--- src/rtl/b1_scfifo_af.sv ---
// ---------------------------------------------------------------------------
// b1_scfifo_af -- single-clock FIFO with almost-full / almost-empty flags
//
// Stores up to DEPTH = 2**AWIDTH words of DWIDTH bits. It supports two read
// modes:
//   SHOWAHEAD = "OFF" : q_o is registered. It loads the head word on the
//                       edge that accepts a read.
//   SHOWAHEAD = "ON"  : q_o always shows the head word while the FIFO is not
//                       empty. rdreq_i acknowledges that word. q_o holds the
//                       last shown word while the FIFO is empty.
// Overflow and underflow attempts are ignored and reported as one-cycle
// pulses.
//
// Ports
//   clk_i           in   1        clock, rising edge
//   arstn_i         in   1        asynchronous reset, active low
//   sclr_i          in   1        synchronous clear, active high
//   wrreq_i         in   1        write request
//   data_i          in   DWIDTH   write data
//   rdreq_i         in   1        read request / look-ahead acknowledge
//   q_o             out  DWIDTH   read data
//   empty_o         out  1        no words stored
//   full_o          out  1        DEPTH words stored
//   almost_empty_o  out  1        usedw_o <  ALMOST_EMPTY_VALUE
//   almost_full_o   out  1        usedw_o >= ALMOST_FULL_VALUE
//   usedw_o         out  AWIDTH+1 stored word count, 0..DEPTH
//   ovf_o           out  1        write attempted while full (pulse)
//   udf_o           out  1        read attempted while empty (pulse)
// ---------------------------------------------------------------------------
module b1_scfifo_af #(
    parameter int    DWIDTH             = 8,
    parameter int    AWIDTH             = 8,
    parameter string SHOWAHEAD          = "OFF",
    parameter int    ALMOST_FULL_VALUE  = 2**AWIDTH - 1,
    parameter int    ALMOST_EMPTY_VALUE = 1
) (
    input  logic              clk_i,
    input  logic              arstn_i,
    input  logic              sclr_i,
    input  logic              wrreq_i,
    input  logic [DWIDTH-1:0] data_i,
    input  logic              rdreq_i,
    output logic [DWIDTH-1:0] q_o,
    output logic              empty_o,
    output logic              full_o,
    output logic              almost_empty_o,
    output logic              almost_full_o,
    output logic [AWIDTH:0]   usedw_o,
    output logic              ovf_o,
    output logic              udf_o
);

    localparam int              DEPTH     = 2**AWIDTH;
    localparam logic [AWIDTH:0] FULL_CNT  = (AWIDTH+1)'(DEPTH);
    localparam logic [AWIDTH:0] AF_THR    = (AWIDTH+1)'(ALMOST_FULL_VALUE);
    localparam logic [AWIDTH:0] AE_THR    = (AWIDTH+1)'(ALMOST_EMPTY_VALUE);
    localparam logic [AWIDTH:0] CNT_ONE   = (AWIDTH+1)'(1);
    localparam logic [AWIDTH-1:0] PTR_ONE = AWIDTH'(1);
    localparam bit              LOOKAHEAD = (SHOWAHEAD == "ON");

    // ---------------------------------------------------------------
    // Elaboration-time parameter checks
    // ---------------------------------------------------------------
    generate
        if (SHOWAHEAD != "ON" && SHOWAHEAD != "OFF") begin : g_bad_showahead
            $error("b1_scfifo_af: SHOWAHEAD must be \"ON\" or \"OFF\"");
        end
        if (DWIDTH < 1 || AWIDTH < 1) begin : g_bad_width
            $error("b1_scfifo_af: DWIDTH and AWIDTH must be >= 1");
        end
        if (ALMOST_FULL_VALUE < 1 || ALMOST_FULL_VALUE > DEPTH) begin : g_bad_af
            $error("b1_scfifo_af: ALMOST_FULL_VALUE out of range 1..DEPTH");
        end
        if (ALMOST_EMPTY_VALUE < 1 || ALMOST_EMPTY_VALUE > DEPTH) begin : g_bad_ae
            $error("b1_scfifo_af: ALMOST_EMPTY_VALUE out of range 1..DEPTH");
        end
    endgenerate

    // ---------------------------------------------------------------
    // State
    // ---------------------------------------------------------------
    logic [DWIDTH-1:0] mem [DEPTH];
    logic [AWIDTH-1:0] wr_ptr;
    logic [AWIDTH-1:0] rd_ptr;

    logic              wr_acc;
    logic              rd_acc;
    logic [AWIDTH:0]   usedw_nxt;
    logic [AWIDTH:0]   after_read;
    logic [AWIDTH-1:0] rd_ptr_nxt;
    logic              fresh_head;
    logic [DWIDTH-1:0] q_nxt;

    // The status flags come only from the registered count. A request in the
    // current cycle cannot change them until the next edge.
    assign empty_o        = (usedw_o == '0);
    assign full_o         = (usedw_o == FULL_CNT);
    assign almost_full_o  = (usedw_o >= AF_THR);
    assign almost_empty_o = (usedw_o <  AE_THR);

    assign wr_acc = wrreq_i && !full_o;
    assign rd_acc = rdreq_i && !empty_o;

    // ---------------------------------------------------------------
    // Next-state logic
    // ---------------------------------------------------------------
    // NOTE: every signal assigned in always_comb gets a default first, so no
    // path leaves it unassigned and no latch is inferred.
    always_comb begin
        usedw_nxt = usedw_o;
        unique case ({wr_acc, rd_acc})
            2'b10:   usedw_nxt = usedw_o + CNT_ONE;
            2'b01:   usedw_nxt = usedw_o - CNT_ONE;
            default: usedw_nxt = usedw_o;
        endcase
    end

    assign rd_ptr_nxt = rd_acc ? (rd_ptr + PTR_ONE) : rd_ptr;

    // The new head is the word being written this cycle when the FIFO is
    // empty after this cycle's read. That word is not in memory yet, so it is
    // forwarded from data_i.
    assign after_read = usedw_o - {{AWIDTH{1'b0}}, rd_acc};
    assign fresh_head = wr_acc && (after_read == '0);

    always_comb begin
        q_nxt = q_o;
        if (LOOKAHEAD) begin
            // Present the head word after the edge. While the FIFO is empty,
            // keep the last word that was shown.
            if (usedw_nxt != '0) begin
                q_nxt = fresh_head ? data_i : mem[rd_ptr_nxt];
            end
        end else if (rd_acc) begin
            q_nxt = mem[rd_ptr];
        end
    end

    // ---------------------------------------------------------------
    // Control registers
    // ---------------------------------------------------------------
    // NOTE: sequential state uses non-blocking assignments, so every register
    // samples the values from before the edge, independent of statement order.
    always_ff @(posedge clk_i or negedge arstn_i) begin
        if (!arstn_i) begin
            wr_ptr  <= '0;
            rd_ptr  <= '0;
            usedw_o <= '0;
            q_o     <= '0;
            ovf_o   <= 1'b0;
            udf_o   <= 1'b0;
        end else if (sclr_i) begin
            wr_ptr  <= '0;
            rd_ptr  <= '0;
            usedw_o <= '0;
            q_o     <= '0;
            ovf_o   <= 1'b0;
            udf_o   <= 1'b0;
        end else begin
            if (wr_acc) begin
                wr_ptr <= wr_ptr + PTR_ONE;
            end
            rd_ptr  <= rd_ptr_nxt;
            usedw_o <= usedw_nxt;
            q_o     <= q_nxt;
            ovf_o   <= wrreq_i && full_o;
            udf_o   <= rdreq_i && empty_o;
        end
    end

    // ---------------------------------------------------------------
    // Storage
    // ---------------------------------------------------------------
    // NOTE: the memory array has no reset, so it can map onto RAM. Stale
    // contents never reach q_o, because q_o loads only from valid entries or
    // from data_i.
    always_ff @(posedge clk_i) begin
        if (wr_acc && !sclr_i) begin
            mem[wr_ptr] <= data_i;
        end
    end

endmodule

--- config.mk ---
export PLATFORM = asap7
export DESIGN_NAME = b1_scfifo_af
export DESIGN_NICKNAME = d
export VERILOG_FILES = /design/src/rtl/b1_scfifo_af.sv
export SDC_FILE = /design/constraint.sdc
export NUM_CORES = 2
export LEC_CHECK = 0
export ABC_AREA = 1
export BUFFER_PORTS_ARGS = -buffer_cell BUFx2_ASAP7_75t_R
export CORE_MARGIN = 1
export CORE_UTILIZATION = 48
export CORNER = WC
export CTS_BUF_LIST = BUFx4_ASAP7_75t_R
export CTS_CLUSTER_DIAMETER = 5
export CTS_CLUSTER_SIZE = 25
export DETAILED_ROUTE_END_ITERATION = 12
export GPL_TIMING_DRIVEN = 0
export PLACE_DENSITY = 0.72
export SLEW_MARGIN = 0
export SYNTH_ARGS = -nofsm -noshare
export SYNTH_HDL_FRONTEND = slang
export SYNTH_SLANG_ARGS = --single-unit
--- constraint.sdc ---
# times in ps, capacitances in fF
create_clock -name clk_i -period 790 [get_ports clk_i]
set_clock_uncertainty 5 [all_clocks]
set_input_delay 79 -clock clk_i [delete_from_list [all_inputs] [get_ports clk_i]]
set_output_delay 79 -clock clk_i [all_outputs]
set_load 1 [all_outputs]
==> results.sh <==
export IMPL_ios=36
export IMPL_combPwrFrac_pct=36.9
export IMPL_ys_ff_latch=2083
export IMPL_path_clk_slew_ps=36
export IMPL_syn_instance_count=12356
export IMPL_hpwlAfterDp_mm=47.2
export IMPL_hp_class="in2reg"
export IMPL_drive_above_1_share_pct=24.4
export IMPL_fin_nets=12795
export IMPL_cts_buffers=291
export IMPL_ir_worst_vdd_mv=5.09
export IMPL_pre_cts_ws_ps=-31.7
export IMPL_grt_pass1_wl_mm=86.5
export IMPL_internal_power_mw=3.81
export IMPL_grt_setup_unrepaired="false"
export IMPL_finalSetupViolations=10
export IMPL_cp_top_family="buffers and inverters"
export IMPL_grt_pass1_vias=103063
export IMPL_period_share_pct=107
export IMPL_m3_length_mm=29.2
export IMPL_dr_wl_m4_mm=14.9
export IMPL_start_util_pct=48.2
export IMPL_fin_cells=13642
export IMPL_gr_usage_all_layers_pct=22.5
export IMPL_wl_m2_mm=17.8
export IMPL_nFillCells=16408
export IMPL_clkPwrFrac_pct=25.7
export IMPL_place_area_um2=1590
export IMPL_synth_top_area_cell="DFFHQNx1"
export IMPL_synth_area_leaders="DFFHQNx1 38%, NAND2x1 14%, OAI21x1 12%"
export IMPL_critPathArrivalTime_ps=1077
export IMPL_wl_per_cell_um=5.00
export IMPL_tightest_slew_ps=308
export IMPL_power_share_sequential_pct=37.4
export IMPL_violations="negative setup slack"
export IMPL_async_flop_share_pct=1.68
export IMPL_worstPathCellList="BUFx2 > INVx1 > BUFx2 > BUFx2 > BUFx2 > AOI21x1 > OAI21x1 > AOI21x1 > OAI21x1 > AOI21x1 > OAI21x1 > NAND2x1 > OAI21x1 > OAI21x1"
export IMPL_relSlewSlack_pct=3.63
export IMPL_routabilityCongestion=0.734
export IMPL_fin_crit_ps=842
export IMPL_finalPower_mw=6.78
export IMPL_crit_path_max_fanout=10
export IMPL_worst_path_max_delay_cell="BUFx2"
export IMPL_yosysMostFrequentCell="NAND2x1"
export IMPL_ys_types=41
export IMPL_cp_num_buf_inv=5
export IMPL_grt_max_degree=36
export IMPL_drv_slew=0
export IMPL_drc_errors=0
export IMPL_finalInstanceArea_um2=1650
export IMPL_final_util_pct=50.8
export IMPL_die_w_um=59.2
export IMPL_die_y_um=59.2
export IMPL_drt_wl_total_mm=68.2
export IMPL_io_buffers=29
export IMPL_diodes=0
export IMPL_cp_end_kind="flip-flop"
export IMPL_outcome="finished with violations"
export IMPL_cp_common_cell="OAI21x1"
export IMPL_clock_latency_ps=257
export IMPL_max_clock_freq_ghz=1.19
export IMPL_cts_max_level=5
export IMPL_netSwitchingPower_mw=2.95
export IMPL_drt_iter0_drc=2743
export IMPL_yosysSeqAreaShare_pct=38.9
export IMPL_critPathRequiredTime_ps=1025
export IMPL_dieArea_um2=3500
export IMPL_synth_warnings=1
export IMPL_viasPerCell=9.55
export IMPL_cts_tree="built"
export IMPL_critPathKind="reg2reg"
export IMPL_synth_area_per_cell_um2=0.127
export IMPL_yosys_area_top_type_share_pct=38.1
export IMPL_max_stage_delay_ps=125
export IMPL_std_cell_rows=211
export IMPL_maxCapViolCount=0
export IMPL_first_pass_iters=6
export IMPL_p_leak_nw=21800
export IMPL_hold_violations=0
export IMPL_cts_root_buf="BUFx4"
export IMPL_cts_sinks=2083
export IMPL_synth_commonest_cells="2554 x NAND2x1, 2048 x DFFHQNx1, 1652 x OAI21x1"
export IMPL_grt_overflow_total=0
export IMPL_worst_setup_path_start_kind="flip-flop"
export IMPL_synthFlopType="DFFHQNx1"
export IMPL_clockBufferDepth=4
export IMPL_power_density_nw_per_um2=4100
export IMPL_ant_nets=0
export IMPL_power_switching_share_pct=43.5
export IMPL_num_vias=130295
export IMPL_core_um2=3250
export IMPL_area_growth_syn_to_layout_pct=5.49
export IMPL_post_place_cells=13058
export IMPL_syn_area_um2=1570
export IMPL_worst_slack_ps=-51.7
worst paths after layout:
path	from	endpoint	slack, ps	cells after the start
worst max-delay path	rd_ptr[1]	q_o[2]	-52	14
worst min-delay path	data_i[1]	mem[103][1]	21	7
worst max register to register	rd_ptr[1]	q_o[2]	-52	14
worst min register to register	mem[200][3]	mem[200][3]	69	1
max in group asynchronous	arstn_i	q_o[2]	688	10
min in group asynchronous	arstn_i	usedw_o[5]	25	10
placed cells by master, fill, tap and decap left out, types with 242 or more instances in the layout:
| cell | instances |
|---|---|
| INVx1 | 1536 |
| AOI21x1 | 1054 |
| BUFx2 | 712 |
| OAI21x1 | 1652 |
| NOR2x1 | 245 |
| AO21x1 | 286 |
| BUFx4 | 359 |
| NAND2x1 | 2551 |
| OA21x2 | 1227 |
| DFFHQNx1 | 2048 |
| AOI22x1 | 242 |
power by group through the flow:
stage	Sequential (mW)	Clock, mW	Combinational, mW
after floorplan	2.63	0	1.48
after global placement	2.64	0	2.32
after detailed placement	2.64	0	2.33
after CTS	2.54	1.68	2.34
after global routing	2.54	1.78	2.43
final	2.54	1.74	2.50
per-stage QoR:
step / setup TNS, ps / hold slack (ps)
floorplan: 0 / 45.8
global placement: -230 / 69.1
detailed placement: -537 / 69.6
finish: -260 / 21.2
CTS: 0 / 8.44
global route: 0 / 4.19
flip-flops by register name, summed over array words and instances, names as in the netlist:
register	count
udf_o	1
usedw_o	9
rd_ptr	8
ovf_o	1
q_o	8
wr_ptr	8
mem	2048
cells by family (layout without fill, tap and decap cells):
group | Yosys count | in the layout | share of synthesized area (%)
AO/OA/AOI/OAI | 4517 | 4517 | 32.5
AND/OR/NAND/NOR | 3218 | 3218 | 18.7
buffers and inverters | 2526 | 3143 | 9.69
flip-flops | 2083 | 2083 | 38.9
XOR/XNOR | 11 | 11 | 0.112
other | 1 | 35 | 0.00279
what timing repair did:
item,4_1_cts,5_1_grt
gates cloned,0,0
endpoints found under the setup margin,219,20
hold endpoints to repair,330,0
setup buffers,3,3
pin swaps,1,0
hold buffers,59,0
worst reg2reg max path: cells and delay by family (launching register included):
family                 cells  stage delay [ps]
AOI/OAI and AO/OA          8              295
buffers and inverters      5              408
DFF                        1               90
and+or+nand+nor            1               26
per-layer routing:
metal	share of wire, %	GRT usage (%)	up-vias
M2	26	42.9	70503
M1	-	-	40505
M3	43	41.3	15490
M6	0.69	0.469	33
M7	0.12	0.127	-
M5	8.6	11.2	396
M4	22	16.0	3368
final cells by class:
type / count / area [um^2] / share of cell area [%]
Tie cell: 35 / 1.53 / 0.0925
Sequential cell: 2083 / 610 / 36.9
Multi-Input combinational cell: 7746 / 807 / 48.7
Inverter: 1551 / 68.1 / 4.11
Clock buffer: 328 / 33.5 / 2.02
Buffer: 974 / 84.3 / 5.10
Tap cell: 635 / 18.5 / 1.12
Timing Repair Buffer: 100 / 8.27 / 0.500
Clock inverter: 190 / 23.6 / 1.43
Power figures use the tool's default switching activity.
